This run uses the IHP SG13G2 PDK with a modified .lib file. The gates' delay, capacitance and power values were changed, so the results differ from those of the original IHP SG13G2. The other PDK files (.lef, .gds, wire RC) are unchanged.

## src/rtl/instr_fetch.sv

```systemverilog
// Instruction-fetch stage: owns the PC, fetches one word per request/ack
// handshake, hands instr/pc_out/done_out to decode and applies its redirect.
module instr_fetch #(
  parameter logic [31:0] RESET_PC    = 32'h0000_0000,
  parameter int unsigned ACK_TIMEOUT = 255
) (
  input  logic        clk,
  input  logic        rst,
  output logic        imem_req,
  output logic [31:0] imem_addr,
  input  logic        imem_ack,
  input  logic [31:0] imem_rdata,
  input  logic        stall,
  input  logic        redirect,
  input  logic [31:0] redirect_pc,
  output logic [31:0] instr,
  output logic [31:0] pc_out,
  output logic        done_out,
  output logic [31:0] fetch_count,
  output logic        err,
  output logic [1:0]  dbg_state
);

  typedef enum logic [1:0] {
    S_IDLE    = 2'd0,
    S_REQ     = 2'd1,
    S_RESOLVE = 2'd2,
    S_ERR     = 2'd3
  } state_e;

  localparam logic [31:0] RESET_PC_ALIGNED = RESET_PC & ~32'h3;
  // Value the wait counter holds during the last tolerated un-acked cycle.
  localparam logic [15:0] TIMEOUT_LAST     = 16'(ACK_TIMEOUT - 1);

  state_e      state_q, state_d;
  logic [31:0] pc_q, pc_d;
  logic [15:0] wait_q, wait_d;
  logic [31:0] instr_q, instr_d;
  logic [31:0] pc_out_q, pc_out_d;
  logic        done_q, done_d;
  logic [31:0] count_q, count_d;

  always_ff @(posedge clk or negedge rst) begin
    if (!rst) begin
      state_q  <= S_IDLE;
      pc_q     <= RESET_PC_ALIGNED;
      wait_q   <= 16'd0;
      instr_q  <= 32'd0;
      pc_out_q <= 32'd0;
      done_q   <= 1'b0;
      count_q  <= 32'd0;
    end else begin
      state_q  <= state_d;
      pc_q     <= pc_d;
      wait_q   <= wait_d;
      instr_q  <= instr_d;
      pc_out_q <= pc_out_d;
      done_q   <= done_d;
      count_q  <= count_d;
    end
  end

  // Handshake: imem_req is held high with imem_addr stable until an edge
  // sees imem_ack=1; that edge transfers imem_rdata and drops the request.
  always_comb begin
    state_d  = state_q;
    pc_d     = pc_q;
    wait_d   = wait_q;
    instr_d  = instr_q;
    pc_out_d = pc_out_q;
    done_d   = 1'b0;
    count_d  = count_q;
    case (state_q)
      S_IDLE: state_d = S_REQ;
      S_REQ: begin
        if (imem_ack) begin
          instr_d  = imem_rdata;
          pc_out_d = pc_q + 32'd4;
          pc_d     = pc_q + 32'd4;
          done_d   = 1'b1;
          count_d  = count_q + 32'd1;
          wait_d   = 16'd0;
          state_d  = S_RESOLVE;
        end else if (wait_q == TIMEOUT_LAST) begin
          wait_d  = 16'd0;
          state_d = S_ERR;
        end else begin
          wait_d = wait_q + 16'd1;
        end
      end
      S_RESOLVE: begin
        // Redirect only counts on the edge that leaves RESOLVE.
        if (!stall) begin
          state_d = S_REQ;
          if (redirect) pc_d = redirect_pc & ~32'h3;
        end
      end
      S_ERR:   state_d = S_ERR;
      default: state_d = S_IDLE;
    endcase
  end

  assign imem_req    = (state_q == S_REQ);
  assign imem_addr   = pc_q;
  assign instr       = instr_q;
  assign pc_out      = pc_out_q;
  assign done_out    = done_q;
  assign fetch_count = count_q;
  assign err         = (state_q == S_ERR);
  assign dbg_state   = state_q;

endmodule

```

## config.mk

```make
export PLATFORM = ihp-sg13g2
export DESIGN_NAME = instr_fetch
export DESIGN_NICKNAME = d
export VERILOG_FILES = /design/src/rtl/instr_fetch.sv
export SDC_FILE = /design/constraint.sdc
export NUM_CORES = 1
export LEC_CHECK = 0
export BUFFER_PORTS_ARGS = -buffer_cell sg13g2_buf_4
export CAP_MARGIN = 10
export CORE_MARGIN = 24
export CORE_UTILIZATION = 50
export DETAILED_ROUTE_END_ITERATION = 8
export LIB_FILES = /design/modified/sg13g2_stdcell_typ_1p20V_25C.lib
export PLACE_DENSITY = 0.77
export SLEW_MARGIN = 10
export SYNTH_ARGS = -nofsm -noshare
export SYNTH_HDL_FRONTEND = slang
export SYNTH_SLANG_ARGS = --single-unit
```

## constraint.sdc

```tcl
create_clock -name clk -period 1.4 [get_ports clk]
set_input_delay 0.07 -clock clk [delete_from_list [all_inputs] [get_ports clk]]
set_output_delay 0.07 -clock clk [all_outputs]
set_load 0.02 [all_outputs]
```

## ihp-sg13g2_excerpts/config.mk

```make
# Excerpt of ihp-sg13g2/config.mk
# A value set with ?= is a default, which the design's own settings replace.
export DONT_USE_CELLS += \
sg13g2_lgcp_1 \
sg13g2_sighold \
sg13g2_slgcp_1 \
sg13g2_dfrbp_2
export MIN_ROUTING_LAYER    ?= Metal2
export MAX_ROUTING_LAYER    ?= Metal5
```

## ihp-sg13g2_excerpts/tech.lef

```lef
# Excerpt of ihp-sg13g2/lef/sg13g2_tech.lef
LAYER Metal1
  TYPE ROUTING ;
  DIRECTION HORIZONTAL ;
  PITCH 0.42 ;
  WIDTH 0.16 ;
END Metal1
LAYER Metal2
  TYPE ROUTING ;
  DIRECTION VERTICAL ;
  PITCH 0.48 ;
  WIDTH 0.20 ;
END Metal2
LAYER Metal3
  TYPE ROUTING ;
  DIRECTION HORIZONTAL ;
  PITCH 0.42 ;
  WIDTH 0.20 ;
END Metal3
LAYER Metal4
  TYPE ROUTING ;
  DIRECTION VERTICAL ;
  PITCH 0.48 ;
  WIDTH 0.20 ;
END Metal4
LAYER Metal5
  TYPE ROUTING ;
  DIRECTION HORIZONTAL ;
  PITCH 0.42 ;
  WIDTH 0.20 ;
END Metal5
# Excerpt of ihp-sg13g2/lef/sg13g2_stdcell.lef
SITE CoreSite
  CLASS CORE ;
  SIZE 0.48 BY 3.78 ;
END CoreSite
```

## ihp-sg13g2_excerpts/setRC.tcl

```tcl
# Excerpt of ihp-sg13g2/setRC.tcl
# kohm/um and pF/um, for estimates until the routed wires are extracted.
set_layer_rc -layer Metal2 -resistance 2.53519E-03 -capacitance 1.69121E-04
set_layer_rc -layer Metal3 -resistance 1.54329E-03 -capacitance 1.82832E-04
set_layer_rc -layer Metal4 -resistance 6.31424E-04 -capacitance 1.66454E-04
set_layer_rc -layer Metal5 -resistance 6.84051E-04 -capacitance 8.57431E-05
set_wire_rc -signal -resistance 2.07259E-03 -capacitance 1.73072E-04
set_wire_rc -clock -resistance 2.48603E-03 -capacitance 1.44812E-04
```

## ihp-sg13g2_excerpts/modified/cells.lib

```liberty
/* Modified .lib (not the original IHP SG13G2 values) */
/* Excerpt of the modified library that the flow read. Cells: for some kinds of gate, the type with
   the most total area after synthesis of the first run. It also covers part of the worst setup path
   after synthesis of the first run. Delay tables are given for some arcs of that path, cut to the
   rows and columns near its slews and loads. Of an arc's conditions, only those that set its delay
   on the path are kept. Further tables are examples, with their first few index points only.
   Everything else is left out. */
/* /design/modified/sg13g2_stdcell_typ_1p20V_25C.lib (modified) */
library (sg13g2_stdcell_typ_1p20V_25C) {
  delay_model : table_lookup;
  capacitive_load_unit (1,pf);
  leakage_power_unit : "1pW";
  time_unit : "1ns";
  voltage_unit : "1V";
  input_threshold_pct_fall : 50;
  input_threshold_pct_rise : 50;
  nom_voltage : 1.2;
  output_threshold_pct_fall : 50;
  output_threshold_pct_rise : 50;
  slew_lower_threshold_pct_fall : 20;
  slew_lower_threshold_pct_rise : 20;
  slew_upper_threshold_pct_fall : 80;
  slew_upper_threshold_pct_rise : 80;
  power_lut_template (POWER_7x7ds1) {
    variable_1 : input_transition_time;
    variable_2 : total_output_net_capacitance;
  }
  lu_table_template (TIMING_DELAY_7x7ds1) {
    variable_1 : input_net_transition;
    variable_2 : total_output_net_capacitance;
  }
  power_lut_template (passive_POWER_7x1ds1) {
    variable_1 : input_transition_time;
  }
  cell (sg13g2_a21oi_1) {
    area : 9.072;
    cell_leakage_power : 54.949;
    pin (Y) {
      direction : "output";
      function : "!((A1*A2)+B1)";
      timing () {
        related_pin : "A1";
        timing_sense : negative_unate;
        timing_type : combinational;
        cell_rise (TIMING_DELAY_7x7ds1) {
          index_1 ("0.0186, 0.0966, 0.174");
          index_2 ("0.001, 0.0234, 0.039");
          values ( \
            "0.0356518, 0.135814, 0.204239", \
            "0.0552123, 0.160483, 0.22923", \
            "0.0659198, 0.181224, 0.250846" \
          );
        }
      }
    }
    pin (A1) {
      direction : "input";
      capacitance : 0.00283308;
    }
    pin (A2) {
      direction : "input";
      capacitance : 0.00286652;
    }
    pin (B1) {
      direction : "input";
      capacitance : 0.00270559;
    }
  }
  cell (sg13g2_and2_1) {
    area : 9.072;
    cell_leakage_power : 68.805;
    pin (X) {
      direction : "output";
      function : "(A*B)";
    }
    pin (A) {
      direction : "input";
      capacitance : 0.00289852;
    }
    pin (B) {
      direction : "input";
      capacitance : 0.00289118;
    }
  }
  cell (sg13g2_and3_1) {
    area : 12.7008;
    pin (X) {
      direction : "output";
      function : "(A*B*C)";
      timing () {
        related_pin : "C";
        timing_sense : positive_unate;
        timing_type : combinational;
        cell_rise (TIMING_DELAY_7x7ds1) {
          index_1 ("0.0186, 0.0966, 0.174");
          index_2 ("0.001, 0.0234");
          values ( \
            "0.119441, 0.206856", \
            "0.15312, 0.241293", \
            "0.177224, 0.267088" \
          );
        }
      }
    }
    pin (A) {
      direction : "input";
      capacitance : 0.00289072;
    }
    pin (B) {
      direction : "input";
      capacitance : 0.00286643;
    }
    pin (C) {
      direction : "input";
      capacitance : 0.00287563;
    }
  }
  cell (sg13g2_buf_1) {
    area : 7.2576;
    cell_leakage_power : 38.6109;
    pin (X) {
      direction : "output";
      function : "A";
    }
    pin (A) {
      direction : "input";
      capacitance : 0.00269343;
    }
  }
  cell (sg13g2_buf_4) {
    area : 14.5152;
    pin (X) {
      direction : "output";
      function : "A";
      timing () {
        related_pin : "A";
        timing_sense : positive_unate;
        timing_type : combinational;
        cell_rise (TIMING_DELAY_7x7ds1) {
          index_1 ("0.0186, 0.0966, 0.174");
          index_2 ("0.001, 0.0936, 0.156");
          values ( \
            "0.0503125, 0.103995, 0.135251", \
            "0.079919, 0.134441, 0.165534", \
            "0.100869, 0.157147, 0.18812" \
          );
        }
      }
    }
    pin (A) {
      direction : "input";
      capacitance : 0.00440556;
    }
  }
  cell (sg13g2_dfrbpq_1) {
    area : 48.9888;
    cell_leakage_power : 209.312;
    pin (Q) {
      direction : "output";
      function : "IQ";
      timing () {
        related_pin : "CLK";
        timing_sense : non_unate;
        timing_type : rising_edge;
        cell_rise (TIMING_DELAY_7x7ds1) {
          index_1 ("0.0186, 0.0966, 0.174");
          index_2 ("0.0234, 0.039");
          values ( \
            "0.163951, 0.196005", \
            "0.192179, 0.224319", \
            "0.211085, 0.243217" \
          );
        }
      }
    }
    pin (CLK) {
      direction : "input";
      capacitance : 0.00365598;
      internal_power () {
        rise_power (passive_POWER_7x1ds1) {
          index_1 ("0.0186, 0.0966, 0.174");
          values ( \
            "0.0144713, 0.0139653, 0.0139998" \
          );
        }
      }
    }
    pin (D) {
      direction : "input";
      capacitance : 0.0018739;
    }
    pin (RESET_B) {
      direction : "input";
      capacitance : 0.00671439;
    }
    ff (IQ,IQN) {
      clear : "RESET_B'";
      clocked_on : "CLK";
      next_state : "D";
    }
  }
  cell (sg13g2_inv_1) {
    area : 5.4432;
    cell_leakage_power : 22.6812;
    pin (Y) {
      direction : "output";
      function : "!(A)";
      timing () {
        related_pin : "A";
        timing_sense : negative_unate;
        timing_type : combinational;
        cell_rise (TIMING_DELAY_7x7ds1) {
          index_1 ("0.0186, 0.0966, 0.174");
          index_2 ("0.001, 0.0234, 0.039");
          values ( \
            "0.0131614, 0.054334, 0.0820077", \
            "0.0254934, 0.0815226, 0.110299", \
            "0.031654, 0.103059, 0.135192" \
          );
        }
      }
    }
    pin (A) {
      direction : "input";
      capacitance : 0.0029248;
    }
  }
  cell (sg13g2_mux2_1) {
    area : 18.144;
    cell_leakage_power : 125.633;
    pin (X) {
      direction : "output";
      function : "(!S*A0)+(S*A1)";
      timing () {
        related_pin : "A0";
        timing_sense : positive_unate;
        timing_type : combinational;
        cell_rise (TIMING_DELAY_7x7ds1) {
          index_1 ("0.0186, 0.0966, 0.174");
          index_2 ("0.001, 0.0234");
          values ( \
            "0.0878716, 0.166418", \
            "0.127371, 0.206288", \
            "0.154251, 0.234161" \
          );
        }
      }
    }
    pin (A0) {
      direction : "input";
      capacitance : 0.00350349;
    }
    pin (A1) {
      direction : "input";
      capacitance : 0.00363461;
    }
    pin (S) {
      direction : "input";
      capacitance : 0.00636339;
    }
  }
  cell (sg13g2_nand2_1) {
    area : 7.2576;
    cell_leakage_power : 57.6844;
    pin (Y) {
      direction : "output";
      function : "!(A*B)";
    }
    pin (A) {
      direction : "input";
      capacitance : 0.00369399;
    }
    pin (B) {
      direction : "input";
      capacitance : 0.00381199;
    }
  }
  cell (sg13g2_nand4_1) {
    area : 10.8864;
    pin (Y) {
      direction : "output";
      function : "!(A*B*C*D)";
      timing () {
        related_pin : "D";
        timing_sense : negative_unate;
        timing_type : combinational;
        cell_fall (TIMING_DELAY_7x7ds1) {
          index_1 ("0.0186, 0.0966, 0.174");
          index_2 ("0.001, 0.0234, 0.039");
          values ( \
            "0.0680242, 0.21393, 0.31442", \
            "0.0892111, 0.237788, 0.338574", \
            "0.10373, 0.257018, 0.358245" \
          );
        }
      }
    }
    pin (A) {
      direction : "input";
      capacitance : 0.00367492;
    }
    pin (B) {
      direction : "input";
      capacitance : 0.00385324;
    }
    pin (C) {
      direction : "input";
      capacitance : 0.00387721;
    }
    pin (D) {
      direction : "input";
      capacitance : 0.00383916;
    }
  }
  cell (sg13g2_nor2_1) {
    area : 7.2576;
    cell_leakage_power : 56.388;
    pin (Y) {
      direction : "output";
      function : "!(A+B)";
      timing () {
        related_pin : "A";
        timing_sense : negative_unate;
        timing_type : combinational;
        cell_rise (TIMING_DELAY_7x7ds1) {
          index_1 ("0.0186, 0.0966, 0.174");
          index_2 ("0.001, 0.0234, 0.039");
          values ( \
            "0.0322999, 0.133146, 0.202276", \
            "0.0505202, 0.157111, 0.226473", \
            "0.0604204, 0.178021, 0.248268" \
          );
        }
      }
    }
    pin (A) {
      direction : "input";
      capacitance : 0.00285824;
    }
    pin (B) {
      direction : "input";
      capacitance : 0.00274392;
    }
  }
  cell (sg13g2_o21ai_1) {
    area : 9.072;
    cell_leakage_power : 97.5128;
    pin (Y) {
      direction : "output";
      function : "!((A1+A2)*B1)";
      timing () {
        related_pin : "A1";
        timing_sense : negative_unate;
        timing_type : combinational;
        cell_rise (TIMING_DELAY_7x7ds1) {
          index_1 ("0.0186, 0.0966");
          index_2 ("0.001, 0.0234");
          values ( \
            "0.0588205, 0.196792", \
            "0.0839065, 0.225308" \
          );
        }
      }
      internal_power () {
        related_pin : "B1";
        rise_power (POWER_7x7ds1) {
          index_1 ("0.0186, 0.0966");
          index_2 ("0.001, 0.0234, 0.039");
          values ( \
            "0.00224398, 0.00292447, 0.00291437", \
            "0.00204077, 0.00261173, 0.00266336" \
          );
        }
      }
    }
    pin (A1) {
      direction : "input";
      capacitance : 0.00320297;
    }
    pin (A2) {
      direction : "input";
      capacitance : 0.00317357;
    }
    pin (B1) {
      direction : "input";
      capacitance : 0.00304915;
    }
  }
  cell (sg13g2_or3_1) {
    area : 12.7008;
    cell_leakage_power : 51.2077;
    pin (X) {
      direction : "output";
      function : "(A+B+C)";
      timing () {
        related_pin : "A";
        timing_sense : positive_unate;
        timing_type : combinational;
        cell_rise (TIMING_DELAY_7x7ds1) {
          index_1 ("0.0186, 0.0966, 0.174");
          index_2 ("0.001, 0.0234, 0.039");
          values ( \
            "0.0529362, 0.108402, 0.144244", \
            "0.0864624, 0.142251, 0.178061", \
            "0.109256, 0.16594, 0.201718" \
          );
        }
      }
    }
    pin (A) {
      direction : "input";
      capacitance : 0.0035541;
    }
    pin (B) {
      direction : "input";
      capacitance : 0.00346285;
    }
    pin (C) {
      direction : "input";
      capacitance : 0.00329222;
    }
  }
  cell (sg13g2_tielo) {
    area : 7.2576;
    cell_leakage_power : 43.9645;
    pin (L_LO) {
      direction : "output";
      function : "0";
    }
  }
  cell (sg13g2_xnor2_1) {
    area : 14.5152;
    cell_leakage_power : 111.017;
    pin (Y) {
      direction : "output";
      function : "!(A^B)";
      timing () {
        related_pin : "B";
        timing_sense : positive_unate;
        timing_type : combinational;
        when : "A";
        cell_fall (TIMING_DELAY_7x7ds1) {
          index_1 ("0.0186, 0.0966, 0.174");
          index_2 ("0.001, 0.0234");
          values ( \
            "0.0812921, 0.184405", \
            "0.117473, 0.223312", \
            "0.140965, 0.248112" \
          );
        }
      }
      internal_power () {
        related_pin : "B";
        rise_power (POWER_7x7ds1) {
          index_1 ("0.0186, 0.0966, 0.174");
          index_2 ("0.001, 0.0234, 0.039");
          values ( \
            "0.00986378, 0.00982278, 0.009599", \
            "0.00944566, 0.00964115, 0.00959364", \
            "0.00945258, 0.00965843, 0.00959025" \
          );
        }
      }
    }
    pin (A) {
      direction : "input";
      capacitance : 0.00624019;
    }
    pin (B) {
      direction : "input";
      capacitance : 0.00564802;
    }
  }
}
```

# results with the modified .lib
**Cells and area after synthesis of the first run, for the excerpt's cell types**

Cells by type:

| cell | number | total area (µm²) |
|---|---|---|
| dfrbpq_1 | 143 | 7005.4 |
| xnor2_1 | 43 | 624.2 |
| o21ai_1 | 67 | 607.8 |
| mux2_1 | 33 | 598.8 |
| nand2_1 | 71 | 515.3 |
| buf_1 | 40 | 290.3 |
| nand4_1 | 23 | 250.4 |
| and2_1 | 24 | 217.7 |
| a21oi_1 | 17 | 154.2 |
| and3_1 | 12 | 152.4 |
| nor2_1 | 21 | 152.4 |
| inv_1 | 20 | 108.9 |
| or3_1 | 7 | 88.9 |
| buf_4 | 4 | 58.1 |
| tielo | 1 | 7.3 |
| types not in the excerpt (19) | 152 | 1770.5 |
| total | 678 | 12602.5 |

**Cell delays on the worst setup path before layout of the first run**

No wires, ideal clock.

- Path kind: flip-flop to flip-flop
- Launch clock arrival: 0.0000 ns

Arcs:

| cell | timing arc | edges | slew at the input (ns) | load capacitance (pF) | cell delay (ns) | arrival at the output (ns) |
|---|---|---|---|---|---|---|
| dfrbpq_1 | CLK -> Q | rise -> rise | 0.0000 | 0.0360 | 0.1831 | 0.1831 |
| and4_1 | D -> X | rise -> rise | 0.1137 | 0.0069 | 0.2251 | 0.4082 |
| and4_1 | D -> X | rise -> rise | 0.0631 | 0.0046 | 0.1960 | 0.6042 |
| buf_4 | A -> X | rise -> rise | 0.0532 | 0.0236 | 0.0766 | 0.6808 |
| and3_1 | C -> X | rise -> rise | 0.0297 | 0.0046 | 0.1383 | 0.8191 |
| buf_4 | A -> X | rise -> rise | 0.0463 | 0.0326 | 0.0792 | 0.8983 |
| nand4_1 | D -> Y | rise -> fall | 0.0355 | 0.0056 | 0.1028 | 1.0012 |
| xnor2_1 | B -> Y | fall -> fall | 0.0929 | 0.0019 | 0.1199 | 1.1211 |

- Arrival time: 1.1211 ns
- Data required time: 1.3065 ns
- Path slack: 0.1854 ns

# results with the modified .lib
==> metrics.cfg, run 1 <==
[power_and_ir_drop]
p_sw_w=0.00395
p_int_w=0.0145
powerDensity_nw_per_um2=1000
pwr-share-comb_pct=17.3
ir_worst_vdd_mv=16.5
sw_frac_of_total_pct=21.4
p_total_w=0.0184
leakage_nw=334
seqPwrFrac_pct=53.1
power_frac_clock_pct=29.6

[floorplan]
nWellTaps=0
rows=41
dieArea_um2=42700
die_w_um=207
start_util_pct=51.3
io_pins=202
die_height_um=207
coreArea_um2=24500

[sta]
clock_skew_ns=0.00557
rsz0062_at_grt=no
fin_tns_setup_ns=0
finalCritPeriodShare_pct=92.4
worst_pin_slew_ns=0.317
finalHoldViolCount=0
slew_viol_final=0
maxSlewHeadroom_pct=87.4
fanout_violations=1
clock.fmax_mhz=773
finalSetupViolations=0
min_period_ns=1.29
setup_ws_ns=0.106

[detailed_routing]
first_pass_iters=4
avgRoutedWirePerCell_um=31.1
drt_iter0_markers=379
wl_um=32300
viasPerCell=6.16
vias=6384
drt-metal2-wl_um=17900
drtAntennaViolNets=0
drc_errors=0
route.metal3.wl_um=13200
wl_metal4_um=1280

[synthesis]
synth_compound_area_share_pct=8.20
synth_commonest_cells=143 x dfrbpq_1, 71 x nand2_1, 67 x o21ai_1, 43 x xnor2_1, 41 x nand3_1
synth_top_cell_by_area=dfrbpq_1
netlist-cell-type-count=34
yosys.area_share.simple_pct=19.3
synthXorXnorAreaFrac_pct=7.49
yosys-top-cells-area=dfrbpq_1 56%, xnor2_1 5.0%, o21ai_1 4.8%, mux2_1 4.8%, nand2_1 4.1%
synth.mux.area_fraction_pct=4.75
synth_top_area_share_pct=55.6
syn_inst=678
synth_comb_area_leader=simple AND/OR/NAND/NOR gates
ys_ff_latch=143
syn_area_per_cell_um2=18.6
ys_warn_count=1
synth_seq_area_share_pct=55.6
yosysMostFrequentCell=dfrbpq_1
yosys_most_used_dff=dfrbpq_1
synthesis.area_um2=12600

[min_path]
hold_class=primary input to flop
min_path_cells=4
holdPathEnd=imem_addr[7]
hold_start=redirect_pc[7]

[setup_path]
path_buf_inv=2
critical_path.slowest_cell=dfrbpq_1
r2r_setup_slack_ns=0.11
cp.depth=7
timing.rr.start=imem_addr[7]
r2r-end=pc_out[30]
arrival_ns=1.46
required_ns=1.57
crit_chain=nand3_1 > nor4_2 > buf_1 > buf_1 > nand3_1 > xor2_1 > o21ai_1
ff2ff_path_depth=7
critical-path-max-stage-delay_ns=0.20
cp-end-kind=flop
startpoint_type=flop
cp_max_fo=8
path_class=flop to flop
critical_path.startpoint=imem_addr[7]
cp_top_family=simple AND/OR/NAND/NOR gates

[place]
port_buffers=195
pre_cts_ws_ns=0.131
dp_hpwl_um=24000
globalplace.congestion=0.585

[grt]
grt_max_degree=17
antenna_found_initial=0
grt_util_all_layers_pct=10.2
grt_overflow=0
grt_pass1_vias=6662
grt_pass1_wl_um=49600

[final_layout]
seq_area_um2=7010
finalNetCount=1093
fillerInstances=1020
drive_above_1_share_pct=26.2
syn_to_final_growth_pct=45.7
diodes=0
multi_input_area_um2=5010

[clock_tree]
clock-sinks=143
clk_pin_slew_ns=0.02
post_cts_resized=0
cts_buffers=49
htreeDepth=5
cts_buffer_depth=3
clock_latency_ns=0.27
tritoncts=done
cts_root_buffer=buf_8

[run_status]
violations=fanout limit
status=finished, violations left

[run]
max_cap_violations=0

-- cells by family after synthesis --
| logic type | Yosys count |
|---|---|
| buffers and inverters | 72 |
| other | 1 |
| AND/OR/NAND/NOR | 258 |
| multiplexers | 33 |
| flip-flops | 143 |
| XOR/XNOR | 65 |
| AO/OA/AOI/OAI | 106 |
-- tightest hold or removal path, cell delays in order --
cell      delay, ns
buf_4          0.04
nand2b_1       0.06
o21ai_1        0.04
a22oi_1        0.05
-- registers in the layout, indices dropped and copies added (netlist names) --
name	count
done_out	1
fetch_count	32
pc_out	30
wait_q	16
imem_addr	30
dbg_state	2
instr	32
-- worst max path at each step --
stage / slack, ns / end
floorplan: 0.19 / fetch_count[16]
global placement: 0.17 / fetch_count[15]
detailed placement: 0.13 / imem_addr[28]
CTS: 0.12 / fetch_count[15]
global route: 0.02 / imem_addr[28]
finish: 0.11 / pc_out[30]
-- layout by cell type, fill, tap and decap left out --
cell and n:
a21o_1 8, a21oi_1 17, a221oi_1 5, a22oi_1 9, and2_1 24, and3_1 12
and4_1 8, buf_1 80, buf_16 16, buf_2 5, buf_4 212, buf_8 33
dfrbpq_1 143, dlygate4sd3_1 61, inv_1 20, inv_2 1, mux2_1 33, nand2_1 71
nand2b_1 11, nand3_1 41, nand3b_1 4, nand4_1 23, nor2_1 21, nor2b_1 4
nor3_1 13, nor3_2 1, nor4_1 10, nor4_2 4, o21ai_1 67, or2_1 1
or3_1 7, or4_1 3, tielo 4, xnor2_1 43, xor2_1 22
-- power by group through the flow --
stage | combinational (W) | sequential [W] | clock, W
finish | 0.00318 | 0.00978 | 0.00546
detailed placement | 0.00307 | 0.00980 | 0
global placement | 0.00303 | 0.00975 | 0
global route | 0.00342 | 0.00988 | 0.00573
floorplan | 0.000886 | 0.0102 | 0
CTS | 0.00320 | 0.00977 | 0.00548
-- metrics by stage --
stage               utilization (%)  hold WS (ns)  area [um2]  instances
floorplan                         -         0.126       12600        681
global placement               63.6         0.192       15600        909
detailed placement             63.6         0.190       15600        909
CTS                            74.7       0.00135       18300       1034
global route                   74.8        0.0183       18400       1037
finish                         74.8        0.0180       18400       1037
-- layer usage --
layer   track usage (%)  part of all wire (%)
Metal2             26.9                    55
Metal3             14.8                    41
Metal4            0.676                   4.0
Metal5                0                     0
-- final cells by class --
type                       count  share of cell area [%]
timing repair buffer         343                    24.4
tie                            4                   0.158
clock buffer                  64                    9.38
sequential                   143                    38.1
inverter                      21                   0.632
multi-input combinational    462                    27.3
-- timing repair --
item | 4_1_cts | 5_1_grt
setup buffers | 0 | 3
hold buffers | 61 | 0
hold endpoints to repair | 62 | 0
endpoints found under the setup margin | 0 | 1
Power figures use the tool's default switching activity.
==> run 2: changes to the inputs <==
Settings changed: ABC_AREA set to 1, PLACE_DENSITY 0.77 to 0.78, SETUP_SLACK_MARGIN set to 0.5, SLEW_MARGIN 10 to 20.
# results with the modified .lib
==> metrics.cfg, run 2 <==
[synthesis]
synth_seq_area_share_pct=56.7  ; +1.1 points
netlist-cell-type-count=36  ; +5.9%
yosysMostFrequentCell=dfrbpq_1
ys_ff_latch=143  ; unchanged
syn_inst=695  ; +2.5%
synth_top_cell_by_area=dfrbpq_1
synth_top_area_share_pct=56.7  ; +1.1 points
yosys-top-cells-area=dfrbpq_1 57%, a21oi_1 6.2%, mux2_1 5.1%, xnor2_1 5.0%, inv_1 4.6%
synthesis.area_um2=12400  ; -1.9%
synth_commonest_cells=143 x dfrbpq_1, 105 x inv_1, 85 x a21oi_1, 64 x nor2_1, 43 x xnor2_1
syn_area_per_cell_um2=17.8  ; -4.3%
ys_warn_count=1  ; unchanged
yosys_most_used_dff=dfrbpq_1

[clock_tree]
cts_buffer_depth=3  ; unchanged
clock_latency_ns=0.28  ; about the same
htreeDepth=5  ; unchanged
clock-sinks=143  ; unchanged
clk_pin_slew_ns=0.02  ; about the same
cts_buffers=49  ; unchanged
tritoncts=done
cts_root_buffer=buf_8

[final_layout]
layout_commonest_cell=buf_1
multi_input_area_um2=4820  ; -3.8%
diodes=0  ; unchanged
design_area_um2=22200  ; +21%
drive_above_1_share_pct=41.8  ; +16 points
finalNetCount=1452  ; +33%
seq_area_um2=7030  ; +0.36%
utilization_pct=93.6  ; +19 points
syn_to_final_growth_pct=79.7
fillerInstances=416  ; -59%
final_cell_mix=271 x buf_1, 211 x buf_4, 129 x dfrbpq_1

[run]
max_cap_violations=0  ; unchanged

[sta]
setup_ws_ns=-0.715  ; -0.821 ns
worst_pin_slew_ns=0.334  ; +0.0175 ns
clock_skew_ns=0.00893  ; +0.00336 ns
slew_viol_final=0  ; unchanged
clock.fmax_mhz=473  ; -39%
finalSetupViolations=67  ; +67
finalCritPeriodShare_pct=151  ; +59 points
min_period_ns=2.11  ; +0.821 ns
rsz0062_at_grt=yes
maxSlewHeadroom_pct=86.7  ; -0.70 points
finalHoldViolCount=0  ; unchanged
fanout_violations=1  ; unchanged

[min_path]
hold_class=primary input to async pin

[floorplan]
nWellTaps=0  ; unchanged
dieArea_um2=42100  ; -1.4%
coreArea_um2=23700  ; -3.3%
start_util_pct=52.1  ; +0.76 points
die_w_um=205  ; -0.73%
die_height_um=205  ; -0.73%
io_pins=202  ; unchanged
rows=40  ; -2.4%

[grt]
grt_util_all_layers_pct=14.1  ; +3.8 points
grt_overflow=0  ; unchanged
grt_pass1_wl_um=66000  ; +33%
antenna_found_initial=1  ; +1
grt_max_degree=17  ; unchanged
grt-busiest-layer=Metal2
metal3_usage_pct=17.1  ; +2.3 points
metal4_usage_pct=3.25  ; +2.6 points
use_metal2_pct=38.7  ; +12 points
grt_pass1_vias=8199  ; +23%

[setup_path]
critical-path-max-stage-delay_ns=0.18  ; -0.02 ns
cp_max_fo=4  ; -4
required_ns=1.59  ; +0.02 ns
cp_top_family=simple AND/OR/NAND/NOR gates
path_buf_inv=3  ; +1
critical_path.slowest_cell=nand3_1
cp_common_cell=nor3_2
cp-end-kind=flop
startpoint_type=flop
arrival_ns=2.30  ; +0.84 ns
path_class=flop to flop
crit_chain=nand2_2 > nor3_2 > nand3_1 > nor3_2 > nand3_1 > nor3_2 > nand3_1 > nor3_2 > nand3_1 > buf_2 > nor3_2 > nand3_1 > buf_2 > nor3_2 > nor2_2 > nor2_2 > nor2_1 > nor2_1 > nor2b_1 > inv_1

[place]
pre_cts_ws_ns=-0.185  ; -0.316 ns
place_area_um2=15900  ; +1.7%
globalplace.congestion=0.580  ; -0.70%
port_buffers=195  ; unchanged
dp_hpwl_um=23500  ; -2.0%

[detailed_routing]
wl_um=57400  ; +78%
viasPerCell=6.91  ; +12%
drc_errors=0  ; unchanged
first_pass_iters=5  ; +1
drt_iter0_markers=1167  ; +210%
vias=9646  ; +51%
drtAntennaViolNets=0  ; unchanged
avgRoutedWirePerCell_um=41.1  ; +32%

[power_and_ir_drop]
leakage_nw=178  ; -47%
ir_worst_vdd_mv=22.4  ; +36%
powerDensity_nw_per_um2=1110  ; +10%

[run_status]
violations=fanout limit, setup timing
status=finished, violations left

-- run 2: path summary, 6_finish.rpt --
check / from / end / slack [ns] / cells past startpoint
min in group clk: redirect_pc[28] / imem_addr[28] / 0.03 / 5
worst max register to register: imem_addr[3] / imem_addr[30] / -0.71 / 20
worst min register to register: pc_out[19] / pc_out[19] / 0.23 / 2
worst min-delay path: rst / pc_out[15] / 0.03 / 2
worst max-delay path: imem_addr[3] / imem_addr[30] / -0.71 / 20
max in group asynchronous: rst / wait_q[15] / 0.91 / 3
-- run 2: cell type report --
type / instances / share of cell area (%)
Timing Repair Buffer: 663 / 35.6
Sequential cell: 143 / 31.6
Multi-Input combinational cell: 410 / 21.7
Clock buffer: 64 / 7.75
Inverter: 112 / 3.18
Tie cell: 4 / 0.131
-- run 2: metrics by stage --
step	TNS (ns)	hold slack (ns)	total power, W	cells
after floorplan	-2.42	0.126	0.0134	698
after global placement	-1.31	0.191	0.0160	995
after detailed placement	-3.05	0.190	0.0162	995
after CTS	-5.40	0.000510	0.0224	1333
after global routing	-32.36	0.0158	0.0251	1396
final	-27.85	0.0304	0.0246	1396
-- run 2: what timing repair did --
action                                 CTS  global route
hold buffers                            45             3
pin swaps                               31            56
setup buffers                          229            60
gates cloned                             0             0
gates resized for setup                109           228
setup endpoints to repair              118           144
endpoints found under the hold margin   46             3
-- run 2: cells by family after synthesis --
kind of cell           count (synthesis)  share of synthesized area [%]
AO/OA/AOI/OAI                        133                           10.0
AND/OR/NAND/NOR                      196                           14.3
buffers and inverters                141                           8.42
other                                  1                         0.0587
XOR/XNOR                              46                           5.40
flip-flops                           143                           56.7
multiplexers                          35                           5.14
-- run 2: report_power, final --
| part | internal [W] | switching, W | total (W) |
|---|---|---|---|
| logic | 0.00366 | 0.00420 | 0.00786 |
| clock network | 0.00370 | 0.00209 | 0.00579 |
| registers | 0.00989 | 0.00108 | 0.0110 |
-- run 2: layer usage --
| metal | up-vias | routed length (um) |
|---|---|---|
| Metal3 | 1199 | 19500 |
| Metal5 | - | 120 |
| Metal4 | 31 | 10800 |
| Metal2 | 4656 | 26900 |
| Metal1 | 3760 | - |
==> run 3: changes to the inputs <==
Settings changed: CORE_UTILIZATION 50 to 53, PLACE_DENSITY 0.78 to 0.82.
# results with the modified .lib
==> metrics.cfg, run 3 <==
[grt]
grt_max_degree=17
antenna_found_initial=0

[synthesis]
yosys.area_share.simple_pct=14.3  ; unchanged
ys_ff_latch=143  ; unchanged
netlist-cell-type-count=36  ; unchanged
synth_seq_area_share_pct=56.7  ; unchanged
synth.mux.area_fraction_pct=5.14  ; unchanged
synthXorXnorAreaFrac_pct=5.40  ; unchanged
yosysMostFrequentCell=dfrbpq_1
syn_area_per_cell_um2=17.8  ; unchanged
syn_inst=695  ; unchanged
ys_warn_count=1  ; unchanged
synth_comb_area_leader=simple AND/OR/NAND/NOR gates
synth_top_cell_by_area=dfrbpq_1
synth_top_area_share_pct=56.7  ; unchanged
synthesis.area_um2=12400  ; unchanged
yosys-top-cells-area=dfrbpq_1 57%, a21oi_1 6.2%, mux2_1 5.1%, xnor2_1 5.0%, inv_1 4.6%
synth_compound_area_share_pct=10.0  ; unchanged
synth_commonest_cells=143 x dfrbpq_1, 105 x inv_1, 85 x a21oi_1, 64 x nor2_1, 43 x xnor2_1
yosys_most_used_dff=dfrbpq_1

[floorplan]
die_w_um=201  ; -2.2%
io_pins=202  ; unchanged
rows=39  ; -2.5%
start_util_pct=55.0  ; +2.8 points
die_height_um=201  ; -2.2%

[sta]
worst-ep-kind=register data pin
grt-worst-endpoint=imem_addr[30]$_DFFE_PN0P_/D

[run_status]
firstError=[ERROR DPL-0033] detailed placement checks failed during check placement.
status=did not finish
lastStage=global routing (5_1_grt)

[place]
port_buffers=195  ; unchanged
globalplace.congestion=0.602  ; +3.6%
dp.cells=992  ; -0.30%
dp_hpwl_um=23700  ; +1.1%

[clock_tree]
clock-sinks=143  ; unchanged
htreeDepth=5  ; unchanged
cts_root_buffer=buf_8
cts_buffers=49  ; unchanged
cts_buffer_depth=3  ; unchanged

-- run 3: repair_timing --
action                     CTS
gates resized for setup    158
hold buffers                46
setup buffers              199
pin swaps                   43
hold endpoints to repair    47
setup endpoints to repair  118
-- run 3: per-stage QoR --
step	worst slack, ns	instance area [um2]	setup TNS, ns	util (%)	hold slack, ns
floorplan	-0.198	12500	-2.42	-	0.126
CTS	-0.142	20800	-4.91	92.6	0.00119
detailed placement	-0.210	15900	-2.45	70.5	0.193
global placement	-0.0893	15900	-0.558	70.5	0.194
-- run 3: cells by family after synthesis --
kind of cell           Yosys count
AND/OR/NAND/NOR                196
flip-flops                     143
buffers and inverters          141
AO/OA/AOI/OAI                  133
XOR/XNOR                        46
multiplexers                    35
other                            1
==> run 4: changes to the inputs <==
Settings changed: CORE_UTILIZATION 53 to 40, PLACE_DENSITY 0.82 to not set, PLACE_DENSITY_LB_ADDON set to 0.15, SETUP_SLACK_MARGIN 0.5 to not set.
# results with the modified .lib
==> metrics.cfg, run 4 (synthesis gave the netlist of run 2 again) <==
[final_layout]
diodes=0
seq_area_um2=7020
design_area_um2=19300
final_cell_mix=214 x buf_4, 170 x buf_1, 136 x dfrbpq_1
multi_input_area_um2=4530
drive_above_1_share_pct=32.9
layout.cells.non_filler=1188
syn_to_final_growth_pct=56.3
layout_commonest_cell=buf_4
finalNetCount=1244
fillerInstances=1421

[setup_path]
path_buf_inv=17
cp_top_family=buffers and inverters
path_class=flop to flop
arrival_ns=1.84
cp_max_fo=2
critical-path-max-stage-delay_ns=0.14
required_ns=1.58
critical_path.slowest_cell=dfrbpq_2
cp_common_cell=buf_1
startpoint_type=flop
cp-end-kind=flop

[sta]
fin_tns_setup_ns=-5.17
finalSetupViolations=33
slew_viol_final=0
clock_skew_ns=0.00557
finalCritPeriodShare_pct=118
finalHoldViolCount=0
min_period_ns=1.66
maxSlewHeadroom_pct=91.3
clock.fmax_mhz=603
fanout_violations=1
setup_ws_ns=-0.257
finalHoldWorstSlack_ns=0.0139
rsz0062_at_grt=yes
worst_pin_slew_ns=0.219

[grt]
grt_max_degree=17
grt_util_all_layers_pct=8.69
antenna_found_initial=0
grt_pass1_vias=7043
grt_overflow=0
grt_pass1_wl_um=50200

[place]
dp_hpwl_um=23700  ; -0.23%
port_buffers=195  ; unchanged
globalplace.congestion=0.591  ; -1.7%
dp.cells=990  ; -0.20%
place_area_um2=15800  ; -0.22%

[detailed_routing]
drtAntennaViolNets=0
drc_errors=0
avgRoutedWirePerCell_um=27.3
route.metal3.wl_um=13800
wl_um=32500
viasPerCell=5.41
wl_metal4_um=556
drt-metal2-wl_um=18100
vias=6424
first_pass_iters=4
drt_iter0_markers=303

[power_and_ir_drop]
ir_worst_vdd_mv=52.4
powerDensity_nw_per_um2=1140
leakage_nw=537

[floorplan]
rows=45  ; +15%
die_height_um=224  ; +11%
coreArea_um2=29900
start_util_pct=41.4  ; -14 points
io_pins=202  ; unchanged
die_w_um=224  ; +11%
nWellTaps=0
dieArea_um2=50100

[clock_tree]
cts_buffer_depth=3  ; unchanged
cts_root_buffer=buf_8
cts_buffers=49  ; unchanged
clock-sinks=143  ; unchanged
htreeDepth=5  ; unchanged
tritoncts=done
clk_pin_slew_ns=0.02
clock_latency_ns=0.27

[run_status]
status=finished, violations left
violations=fanout limit, setup timing

[run]
max_cap_violations=0

[min_path]
hold_class=primary input to flop

-- run 4: timing repair --
action / CTS / global route
endpoints found under the hold margin: 56 / 0
setup endpoints to repair: 32 / 55
resized for setup: 30 / 47
setup buffers: 118 / 32
pin swaps: 20 / 34
hold buffers: 55 / 0
-- run 4: final cells by class --
class	count	area share (%)
clock buffer	64	8.91
inverter	112	3.48
multi-input combinational	410	23.4
sequential	143	36.3
tie	4	0.150
timing repair buffer	455	27.7
-- run 4: worst paths after layout --
check,end,cells past startpoint,slack (ns),start
max in group asynchronous,fetch_count[7],3,0.98,rst
worst max-delay path,fetch_count[8],27,-0.26,dbg_state[0]
worst min register to register,wait_q[12],2,0.21,wait_q[12]
worst max register to register,fetch_count[8],27,-0.26,dbg_state[0]
min in group asynchronous,imem_addr[28],2,0.08,rst
worst min-delay path,imem_addr[3],3,0.01,redirect_pc[3]
-- run 4: metrics by stage --
stage          setup slack (ns)  total power (W)  utilization (%)
2_1_floorplan            -0.200           0.0134                -
3_3_place_gp             -0.144           0.0161             53.0
3_5_place_dp             -0.190           0.0162             53.0
4_1_cts                  -0.187           0.0220             64.9
5_1_grt                  -0.405           0.0229             64.7
6_report                 -0.257           0.0221             64.7
-- run 4: metal layers --
metal | share of wire (%) | GRT usage [%]
Metal3 | 43 | 13.2
Metal4 | 1.7 | 0.0948
Metal5 | 0 | 0
Metal2 | 56 | 22.5
-- run 4: power by group --
group / total (W) / switching [W] / internal [W]
Clock: 0.00543 / 0.00174 / 0.00369
Sequential: 0.0107 / 0.000798 / 0.00989
Combinational: 0.00596 / 0.00306 / 0.00290
-- run 4: tightest hold or removal path, stage by stage --
cell	delay, ns
buf_4	0.04
o21ai_1	0.09
o21ai_1	0.05
